## src/rtl/if_stage.sv

```systemverilog
// if_stage: instruction-fetch stage. Owns the PC, runs the IDLE/REQ/ACCESS
// bus-master handshake and drives the IF/ID register (if_pc, if_insn, if_en_).
// Optional feature macro: IF_PREFETCH_BUF_EN adds a one-entry buffer that keeps
// a word returned during stall instead of discarding and refetching it.
module if_stage #(
    parameter logic [29:0] RESET_VECTOR = 30'h0,
    parameter logic [31:0] NOP_INSN     = 32'h0
) (
    input  logic        clk,
    input  logic        reset_,
    input  logic        stall,
    input  logic        flush,
    input  logic [29:0] new_pc,
    input  logic        new_pc_valid,
    input  logic        br_taken,
    input  logic [29:0] br_addr,
    output logic        busy,
    output logic        bus_req_,
    input  logic        bus_grnt_,
    output logic [29:0] bus_addr,
    output logic        bus_as_,
    output logic        bus_rw,
    input  logic [31:0] bus_rd_data,
    input  logic        bus_rdy_,
    output logic [29:0] if_pc,
    output logic [31:0] if_insn,
    output logic        if_en_
);

    typedef enum logic [1:0] {IDLE, REQ, ACCESS} state_e;

    state_e      state_q;
    logic [29:0] pc_q, pc_d;
    logic [29:0] bus_addr_q;
    logic        bus_req_q, bus_as_q, busy_q;
    logic        discard_q;     // in-flight word was overtaken by a redirect/flush
    logic [29:0] if_pc_q;
    logic [31:0] if_insn_q;
    logic        if_en_q;       // active-low valid of the IF/ID register

    logic        redirect;
    logic [29:0] target;
    logic        word_ok;       // word completing this cycle is still wanted
    logic        keep_word;     // word completing this cycle advances the pc
    logic        idle_go;       // IDLE may start a new request

`ifdef IF_PREFETCH_BUF_EN
    logic        buf_valid_q;
    logic [29:0] buf_pc_q;
    logic [31:0] buf_insn_q;
    logic        buf_drain;
`endif

    // Redirect arbitration, fate of a completing word and next pc
    always_comb begin
        redirect  = new_pc_valid | br_taken;
        target    = new_pc_valid ? new_pc : br_addr;
        word_ok   = (state_q == ACCESS) && !bus_rdy_ && !redirect && !flush && !discard_q;
`ifdef IF_PREFETCH_BUF_EN
        keep_word = word_ok;
        buf_drain = buf_valid_q && !stall && !redirect && !flush;
        idle_go   = !stall && !buf_valid_q;
`else
        keep_word = word_ok && !stall;
        idle_go   = !stall;
`endif
        // NOTE: pc_d gets a default before any conditional update so no latch is inferred.
        pc_d = pc_q;
        if (redirect) begin
            pc_d = target;
        end else if (keep_word) begin
            pc_d = pc_q + 30'd1;
        end
    end

    // PC, IF/ID register, prefetch buffer and bus FSM with registered outputs
    always_ff @(posedge clk or negedge reset_) begin
        if (!reset_) begin
            state_q     <= IDLE;
            pc_q        <= RESET_VECTOR;
            bus_addr_q  <= 30'h0;
            bus_req_q   <= 1'b1;
            bus_as_q    <= 1'b1;
            busy_q      <= 1'b0;
            discard_q   <= 1'b0;
            if_pc_q     <= RESET_VECTOR;
            if_insn_q   <= NOP_INSN;
            if_en_q     <= 1'b1;
`ifdef IF_PREFETCH_BUF_EN
            // NOTE: the buffer payload is a single register, so it is cleared with the rest.
            buf_valid_q <= 1'b0;
            buf_pc_q    <= 30'h0;
            buf_insn_q  <= 32'h0;
`endif
        end else begin
            // NOTE: non-blocking assignments so every flop samples pre-edge values.
            pc_q <= pc_d;

            // IF/ID register: invalidate on redirect/flush, load a fresh word, else hold
            if (redirect || flush) begin
                if_insn_q <= NOP_INSN;
                if_en_q   <= 1'b1;
            end else if (word_ok && !stall) begin
                if_insn_q <= bus_rd_data;
                if_pc_q   <= pc_q;
                if_en_q   <= 1'b0;
            end
`ifdef IF_PREFETCH_BUF_EN
            else if (buf_drain) begin
                if_insn_q <= buf_insn_q;
                if_pc_q   <= buf_pc_q;
                if_en_q   <= 1'b0;
            end

            if (redirect || flush) begin
                buf_valid_q <= 1'b0;
            end else if (word_ok && stall) begin
                buf_valid_q <= 1'b1;
                buf_pc_q    <= pc_q;
                buf_insn_q  <= bus_rd_data;
            end else if (buf_drain) begin
                buf_valid_q <= 1'b0;
            end
`endif

            case (state_q)
                IDLE: begin
                    if (idle_go) begin
                        state_q   <= REQ;
                        bus_req_q <= 1'b0;
                        busy_q    <= 1'b1;
                    end
                end
                REQ: begin
                    if (!bus_grnt_) begin
                        state_q    <= ACCESS;
                        bus_addr_q <= pc_d;
                        bus_as_q   <= 1'b0;
                    end
                end
                ACCESS: begin
                    if (redirect || flush) begin
                        discard_q <= 1'b1;
                    end
                    if (!bus_rdy_) begin
                        bus_as_q  <= 1'b1;
                        discard_q <= 1'b0;
                        if (stall) begin
                            state_q   <= IDLE;
                            bus_req_q <= 1'b1;
                            busy_q    <= 1'b0;
                        end else begin
                            state_q <= REQ;
                        end
                    end
                end
                default: begin
                    state_q <= IDLE;
                end
            endcase
        end
    end

    assign busy     = busy_q;
    assign bus_req_ = bus_req_q;
    assign bus_addr = bus_addr_q;
    assign bus_as_  = bus_as_q;
    assign bus_rw   = 1'b1;
    assign if_pc    = if_pc_q;
    assign if_insn  = if_insn_q;
    assign if_en_   = if_en_q;

endmodule

```

## config.mk

```make
export PLATFORM = ihp-sg13g2
export DESIGN_NAME = if_stage
export DESIGN_NICKNAME = d
export VERILOG_FILES = /design/src/rtl/if_stage.sv
export SDC_FILE = /design/constraint.sdc
export NUM_CORES = 1
export LEC_CHECK = 0
export ABC_CLOCK_PERIOD_IN_PS = 2700
export BUFFER_PORTS_ARGS = -buffer_cell sg13g2_buf_1
export CAP_MARGIN = 20
export CELL_PAD_IN_SITES_DETAIL_PLACEMENT = 0
export CELL_PAD_IN_SITES_GLOBAL_PLACEMENT = 1
export CORE_MARGIN = 35
export CORE_UTILIZATION = 45
export DETAILED_ROUTE_END_ITERATION = 16
export PLACE_DENSITY = 0.83
export SYNTH_ARGS = -nofsm -noshare
export SYNTH_HDL_FRONTEND = slang
export SYNTH_SLANG_ARGS = --single-unit
```

## constraint.sdc

```tcl
create_clock -name clk -period 2.7 [get_ports clk]
set_input_delay 0.405 -clock clk [delete_from_list [all_inputs] [get_ports clk]]
set_output_delay 0.405 -clock clk [all_outputs]
set_load 0.005 [all_outputs]
```

# Word-level counts from Yosys, hierarchy flattened
# Index checks and enable logic that the tools add are counted.
word_totals:
  out_inout_bits: 97
  register_bits: 129
  in_bits: 100
op_classes:
  reduce_logical: 21
  bitwise_logic: 3
  n_mux: 25
  add_sub_neg: 1
  eq_ne: 7
op_table:
  columns: ["operator", "n"]
  rows:
  - ["two-way mux 30 bit", 3]
  - ["two-way mux 32 bit", 2]
  - ["adder 30 x 1 -> 30 bit, second input constant", 1]
  - ["two-way mux 1 bit", 13]
  - ["inequality test 2 bit, second input constant", 4]
  - ["two-way mux 2 bit", 3]
  - ["case mux 1 bit (2 select lines)", 3]
  - ["case mux 2 bit (3 select lines)", 1]
  - ["AND reduction 2 bit", 3]
  - ["AND reduction 3 bit", 2]
  - ["nonzero test 2 bit", 3]
  - ["logical AND 1 bit", 5]
  - ["zero test 1 bit", 5]
  - ["AND reduction 4 bit", 1]
  - ["== test 2 x 1 -> 1 bit, second input constant", 1]
  - ["== test 2 bit, second input constant", 1]
  - ["zero test 2 bit", 1]
  - ["inequality test 2 x 1 -> 1 bit, second input constant", 1]
  - ["inverter 1 bit", 2]
  - ["logical OR 1 bit", 1]
  - ["bitwise OR 1 bit", 1]

# Longest topological paths before layout
# Gate-level depths: netlist of the first run.
logic_depth:
  depth_word: 8
  mapped_depth: 8
  mapped_depth_nobuf: 5

# Worst setup path before layout of the first run
# No wires, ideal clock.
synth_path:
  path_type: "input to register"
  start: "input port stall"
  end: "register pc_q[27]"
  arrival_ps: 1355
  setup_slack_ps: 1211
  setup_time_ps: 134
  path_stages: 8
  path_buffers: 3
  cell_sequence: "or3_1 > buf_4 > or3_1 > buf_4 > buf_16 > nor4_2 > nand3b_1 > nand4_1"
synth_between:
  elab_chain_len: 4
synth_rtl:
  columns: ["element", "line_no", "source"]
  rows:
  - ["start, declared", "11", "input logic stall,"]
  - ["zero test 1 bit", "64", "keep_word = word_ok && !stall;"]
  - ["logical AND 1 bit", "64", null]
  - ["two-way mux 30 bit", "71", "end else if (keep_word) begin"]
  - ["two-way mux 30 bit", "69", "if (redirect) begin"]
  - ["named net pc_d[27]", "33", "logic [29:0] pc_q, pc_d;"]
  - ["end signal, assigned", "97", "pc_q <= pc_d;"]
  - ["end, declared", "33", null]
# The timed path passes the listed nets, and every way through them passes these cells.
# A chain may end at the register's enable or synchronous reset.

# Worst setup path after layout of the first run
layout_path:
  start: "register state_q[0]"
  end: "register pc_q[27]"
layout_between:
  elab_chain_len: 8
layout_rtl:
  columns: ["element", "line_no", "source"]
  rows:
  - ["start, declared", "32", "state_e state_q;"]
  - ["start signal, assigned", "79", "state_q <= IDLE;"]
  - ["start signal, assigned", "129", "state_q <= REQ;"]
  - ["start signal, assigned", "136", "state_q <= ACCESS;"]
  - ["== test 2 bit", "58", "word_ok = (state_q == ACCESS) && !bus_rdy_ && !redirect && !flush && !discard_q;"]
  - ["logical AND 1 bit (4 in series)", "58", null]
  - ["logical AND 1 bit", "64", null]
  - ["two-way mux 30 bit", "71", null]
  - ["two-way mux 30 bit", "69", null]
  - ["named net pc_d[27]", "33", null]
# The timed path passes the listed nets, and every way through them passes these cells.

==> results of run 1 <==
[synth_stat cells]
| cell type | instances |
|---|---|
| a21o_1 | 5 |
| a21oi_1 | 41 |
| a221oi_1 | 10 |
| a22oi_1 | 27 |
| and2_1 | 5 |
| and3_1 | 2 |
| and4_1 | 1 |
| buf_1 | 31 |
| buf_16 | 1 |
| buf_2 | 6 |
| buf_4 | 16 |
| buf_8 | 2 |
| dfrbpq_1 | 129 |
| inv_1 | 22 |
| mux2_1 | 33 |
| mux2_2 | 1 |
| nand2_1 | 98 |
| nand2b_1 | 6 |
| nand3_1 | 25 |
| nand3b_1 | 9 |
| nand4_1 | 14 |
| nor2_1 | 24 |
| nor2b_1 | 5 |
| nor3_1 | 2 |
| nor3_2 | 2 |
| nor4_1 | 7 |
| nor4_2 | 4 |
| o21ai_1 | 57 |
| or2_1 | 4 |
| or2_2 | 2 |
| or3_1 | 3 |
| or3_2 | 1 |
| or4_1 | 4 |
| tiehi | 1 |
| xnor2_1 | 5 |
| xor2_1 | 11 |
[state kept, by name, indices dropped and copies added, names as in the netlist]
signal and flops:
if_insn 32, busy 1, if_en_ 1, state_q 2, bus_as_ 1, bus_req_ 1
if_pc 30, pc_q 30, discard_q 1, bus_addr 30
[stage by stage]
| stage | utilization (%) | instance area, um2 | instances | hold WS, ps | worst slack (ps) |
|---|---|---|---|---|---|
| floorplan | - | 11240 | 616 | 259.4 | 1211 |
| global placement | 51.20 | 12530 | 821 | 270.6 | 954.0 |
| detailed placement | 51.20 | 12530 | 821 | 272.8 | 857.8 |
| CTS | 57.37 | 14040 | 871 | 184.6 | 1033 |
| global route | 57.37 | 14040 | 871 | 181.6 | 915.9 |
| finish | 57.37 | 14040 | 871 | 206.1 | 1049 |
[metal layers]
metal	vias to the layer above	share of wire, %	global-route usage [%]
Metal4	2	3.8	0.2167
Metal1	2768	-	-
Metal2	2509	48	17.77
Metal5	-	0.0099	0
Metal3	137	48	13.00
[worst max-delay path, delay by kind of cell, from the launching register on]
kind / cells / cell delay, ps
buf+inv: 2 / 340
simple gates: 5 / 980
flops: 1 / 200
[cells by family (layout without fill, tap and decap cells)]
group,after synthesis,in the layout,synth area share (%)
other,1,1,0.06457
xor gates and xnor gates,16,16,2.066
AOI/OAI and AO/OA,140,140,12.37
muxes,34,34,5.505
buffers and inverters,78,333,6.441
and+or+nand+nor,218,218,17.32
DFF,129,129,56.23
[cells in the final DEF (no fill, tap or decap), types with 6 or more instances in the layout]
master    count
nand3b_1      9
a221oi_1     10
nand2b_1      6
nor4_1        7
nor2_1       24
a22oi_1      27
inv_1        23
o21ai_1      57
dfrbpq_1    129
xor2_1       11
buf_1       260
nand2_1      98
a21oi_1      41
mux2_1       33
nand3_1      25
nand4_1      14
buf_16       16
buf_8        33
[area by class of cell]
type | count | area (um2) | share of cell area (%)
sequential | 129 | 6320 | 45.01
timing repair buffer | 261 | 1896 | 13.50
clock inverter | 1 | 5.443 | 0.03876
tie | 1 | 7.258 | 0.05169
multi-input combinational | 408 | 4189 | 29.84
inverter | 22 | 119.8 | 0.8528
clock buffer | 49 | 1504 | 10.71
[power by group through the flow]
| stage | combinational, mW | clock, mW | sequential (mW) |
|---|---|---|---|
| 6_report | 0.735 | 2.46 | 3.21 |
| 5_1_grt | 0.824 | 2.58 | 3.24 |
| 4_1_cts | 0.754 | 2.48 | 3.21 |
| 3_5_place_dp | 0.746 | 0 | 3.23 |
| 3_3_place_gp | 0.730 | 0 | 3.21 |
| 2_1_floorplan | 0.386 | 0 | 3.18 |
[path summary, 6_finish.rpt]
kind / cells past startpoint / startpoint / to / slack (ps)
max reg2reg: 7 / state_q[0] / pc_q[27] / 1050
min: 3 / bus_rd_data[10] / if_insn[10] / 210
max: 7 / state_q[0] / pc_q[27] / 1050
max in group asynchronous: 4 / reset_ / if_insn[27] / 1620
min reg2reg: 2 / if_pc[0] / if_pc[0] / 280
min in group asynchronous: 1 / reset_ / if_pc[15] / 350
==> run summary, run 1 <==
run status: finished with violations
failing checks: fanout limit
top-area cell type share of the netlist area: 56.23%
VDD IR max: 0.004220 V
I/O Pins: 197
Area growth syn-to-layout: 24.92%
Tightest Hold Check Type: input port to flip-flop
worst path cell trace: buf_1 -> or3_1 -> or3_1 -> buf_1 -> nor4_2 -> nand3b_1 -> nand4_1
Starting Density: 45.93%
clock share of power: 38.4%
DRC viols: 0
Slew @ Worst Pin: 373.4 ps
Fin. Hold Viols: 0
Worst EP arrival: 1880 ps
CP Capture Type: flip-flop
Final min period: 1651 ps
Syn Inst Count: 616
sequential fraction of the synthesis area: 56.23%
Net Count, Synth: 716
pin count of the biggest net entering global routing: 17
Pwr Total: 6.406 mW
Critical Path Max Stage Delay: 300 ps
post-cts sizing count: 0
total track usage: 7.626%
cts hold-fix bufs: 0
fin. max-slew vios: 0
DR pass1 iterations: 4
antenna cells: 0
vias per cell: 6.218
CTS sink count: 129
I/O Buffers: 195
RSZ-0062 raised after global routing: false
Sw Ratio: 20.03%
pins over their fanout limit: 1
Num CTS Buffers: 49
Synth Warn #: 1
Max Fclk: 605.8 MHz
Setup violations, final: 0
Comb power frac: 11.5%
DR WL Metal3: 14550 um
critical path class: flip-flop to flip-flop
Fillers: 1283
flip-flop and latch count after synthesis: 129
cell row count: 41
Distinct cells, synth: 36
Syn Area/Cell: 18.25 um2
CTS tree: done
Fin Setup TNS: 0 ps
Leak: 745.6 nW
Switch Pwr: 1.283 mW
post-route ant nets: 0
clock insertion delay at the later pin of the skew report: 370 ps
sequential power share: 50.1%
detailed-placement wirelength estimate: 24590 um
Die Footprint: 52000 um2
number of global-route vias before repair: 5624
Worst path slowest cell: nor4_2
root buffer cell: buf_8
Metal4 WL: 1150 um
Overflow after GRT: 0
Slew headroom: 85.11%
Metal2 Wirelength: 14490 um
Clk pin slew, worst setup/hold paths: 30 ps
initial antenna violation count: 0
Final Net Count: 972
largest area contributor in the netlist: dfrbpq_1
WL final: 30190 um
share of layout cells above drive strength 1: 6.889%
height of the die: 228.0 um
clock buffer depth: 3
CP max FO: 8
Tcrit/Tclk final: 61.14%
Mapped Area: 11240 um2
Startpoint Class: flip-flop
first-iteration detailed-routing DRC count: 252
Cell Pwr Density: 456.2 nW/um2
gpl congestion: 0.6085
die width: 228.0 um
Internal Power: 5.122 mW
Synth area leaders: dfrbpq_1 56%, nand2_1 6.3%, mux2_1 5.3%
H-Tree Depth: 5
MaxCap Viol Count: 0
Post-CTS Repair Setup Buffers: 0
total number of vias: 5416
Tapcell Cnt: 0
core area: 24470 um2
clock skew: 7.320 ps
routed len/inst: 34.66 um
first-pass GRT wire length: 43900 um
CP required: 2930 ps
(Power assumes the default switching activity.)
==> run 2: changes to the inputs <==
Settings changed: ABC_AREA set to 1, ABC_CLOCK_PERIOD_IN_PS 2700 to 1500, CORE_UTILIZATION 45 to 37, PLACE_DENSITY 0.83 to 0.75.
Clock period 2.7 ns to 1.5 ns, I/O delays scaled along.
==> run 2 against run 1 <==
Effect of this change: the flow finishes with violations (fanout limit, setup timing); clock-buffer cell count did not move; total power grew 79%; area after synthesis is 7.7% lower; sequential power grew 79%; via count decreased by 6.7%; synthesized cell count fell by 4.2%; utilization shrank 5.5 points; combinational power is 78% higher; first-iteration DRC count down 14%; die area grew 8.4%; clock skew decreased by 3.7 ps; critical path type unchanged.
==> run summary, run 2 <==
CTS tree: done
detailed-placement wirelength estimate: 23900 um
Startpoint Class: flip-flop
flip-flop and latch count after synthesis: 129
clock skew: 3.665 ps
cell row count: 43
total track usage: 6.809%
sequential fraction of the synthesis area: 60.91%
pin count of the biggest net entering global routing: 17
routed len/inst: 31.61 um
flip-flop count of the largest register after layout: 32
Post-synth top flop: dfrbpq_1
H-Tree Depth: 5
Die Footprint: 56390 um2
Worst path slowest cell: nand4_1
Setup violations, final: 3
I/O Buffers: 195
critical path class: flip-flop to flip-flop
Starting Density: 38.22%
Cell Pwr Density: 814.2 nW/um2
Fin. Hold Viols: 0
Tcrit/Tclk final: 101.9%
WL final: 28990 um
Top cell by count, worst path: nand2_2
Tightest Hold Check Type: input port to flip-flop
vias per cell: 5.510
worst path cell trace: inv_4 -> nor3_2 -> nand4_1 -> nor3_2 -> buf_8 -> nand2_2 -> nor2_2 -> buf_1 -> a21oi_1 -> nand2_2 -> nand2_2 -> nand2_2 -> nand2_2
top-area cell type share of the netlist area: 60.91%
clock insertion delay at the later pin of the skew report: 370 ps
Num CTS Buffers: 49
CP Buf/Inv Count: 3
fin. max-slew vios: 0
post-layout util: 51.85%
Slew @ Worst Pin: 244.1 ps
RSZ-0062 raised after global routing: true
Synth area leaders: dfrbpq_1 61%, nand2_1 8.6%, o21ai_1 7.1%
Area growth syn-to-layout: 35.67%
Overflow after GRT: 0
Net Count, Synth: 690
height of the die: 237.5 um
Worst EP arrival: 1780 ps
pins over their fanout limit: 1
Distinct cells, synth: 26
initial antenna violation count: 0
share of layout cells above drive strength 1: 11.67%
Clk pin slew, worst setup/hold paths: 20 ps
clock buffer depth: 3
Syn Inst Count: 590
first-pass GRT wire length: 41750 um
DR pass1 iterations: 4
core area: 27150 um2
root buffer cell: buf_8
post-route ant nets: 0
Critical Path Max Stage Delay: 200 ps
Pwr Total: 11.46 mW
most frequent cells in the layout: 286 x buf_1, 127 x dfrbpq_1, 110 x nand2_1
Mapped Area: 10380 um2
placed cell count: 851
CP max FO: 5
Leak: 903.3 nW
worst setup margin: -28.96 ps
CTS sink count: 129
Syn Area/Cell: 17.59 um2
total number of vias: 5053
CP required: 1750 ps
antenna cells: 0
fin area: 14080 um2
failing checks: fanout limit, setup timing
Final min period: 1529 ps
Final Net Count: 1018
CP delay by family, top: simple AND/OR/NAND/NOR gates
first-iteration detailed-routing DRC count: 217
Synth Warn #: 1
run status: finished with violations
Max Fclk: 654.0 MHz
Placement Cell Area: 12320 um2
Post-synth top cells: 129 x dfrbpq_1, 123 x nand2_1, 81 x o21ai_1, 76 x inv_1, 30 x mux2_1
MaxCap Viol Count: 0
Non-Filler Instances: 917
Slew headroom: 90.27%
DRC viols: 0
I/O Pins: 197
number of global-route vias before repair: 5502
largest area contributor in the netlist: dfrbpq_1
CP Capture Type: flip-flop
most frequent cell after synthesis: dfrbpq_1
most common cell after layout, fill and taps aside: buf_1
gpl congestion: 0.5939
VDD IR max: 0.01498 V
Tapcell Cnt: 0
die width: 237.5 um
Fin Setup TNS: -64.10 ps
run 2: changes by cell type after synthesis, moves of 12 or more:
cell / before / now
buf_4: 16 / 1
a21oi_1: 41 / 8
o21ai_1: 57 / 81
nand4_1: 14 / 2
inv_1: 22 / 76
nand2_1: 98 / 123
run 2: repair_timing:
action                     CTS  global route
setup endpoints to repair    4            82
hold buffers                 0             0
resized for setup            1            30
pin swaps                    0            10
setup buffers                3            14
run 2: report_power, final:
group | internal [mW] | switching (mW) | total [mW]
combinational | 0.603 | 0.704 | 1.31
sequential | 5.53 | 0.223 | 5.75
clock | 3.16 | 1.25 | 4.40
total | 9.29 | 2.17 | 11.5
run 2: through the flow:
step	setup slack (ps)	hold WS, ps
detailed placement	-160.9	280.7
global placement	-77.72	273.4
CTS	1.661	5.416
floorplan	15.98	261.7
finish	-28.96	30.83
global route	-141.6	4.755
run 2: worst register-to-register path, delay by kind of cell (launching register included):
family	cells	stage delay (ps)
AO/OA/AOI/OAI	1	80
flip-flops	1	190
AND/OR/NAND/NOR	9	880
buffers and inverters	3	240
run 2: logic make-up (layout without fill, tap and decap cells):
logic type	Yosys count	in the layout	share of synthesized area [%]
other cells	1	1	0.06995
simple gates	197	197	15.20
mux	30	30	5.246
compound gates	118	118	10.85
buf+inv	106	433	6.470
flops	129	129	60.91
xor+xnor	9	9	1.259
run 2: area by class of cell:
class	count	area, um2
clock buffer	49	1504
sequential	129	6323
inverter	76	420.9
tie	1	7.258
fill	1574	13070
multi-input combinational	354	3458
timing repair buffer	307	2359
clock inverter	1	5.443
run 2: layer usage:
layer   GRT usage [%]  wire (um)  up-vias
Metal5              0          4        -
Metal3          11.62      13810       50
Metal4              0        244        2
Metal2          16.04      14930     2308
Metal1              -          -     2693
run 2: final timing paths:
| check | from | cells past startpoint | to | slack, ps |
|---|---|---|---|---|
| worst max register to register | state_q[1] | 13 | bus_addr[27] | -30 |
| max in group asynchronous | reset_ | 3 | if_pc[14] | 820 |
| worst min-delay path | bus_rd_data[22] | 3 | if_insn[22] | 30 |
| worst min register to register | if_pc[13] | 2 | if_pc[13] | 290 |
| min in group asynchronous | reset_ | 1 | if_pc[28] | 140 |
| worst max-delay path | state_q[1] | 13 | bus_addr[27] | -30 |
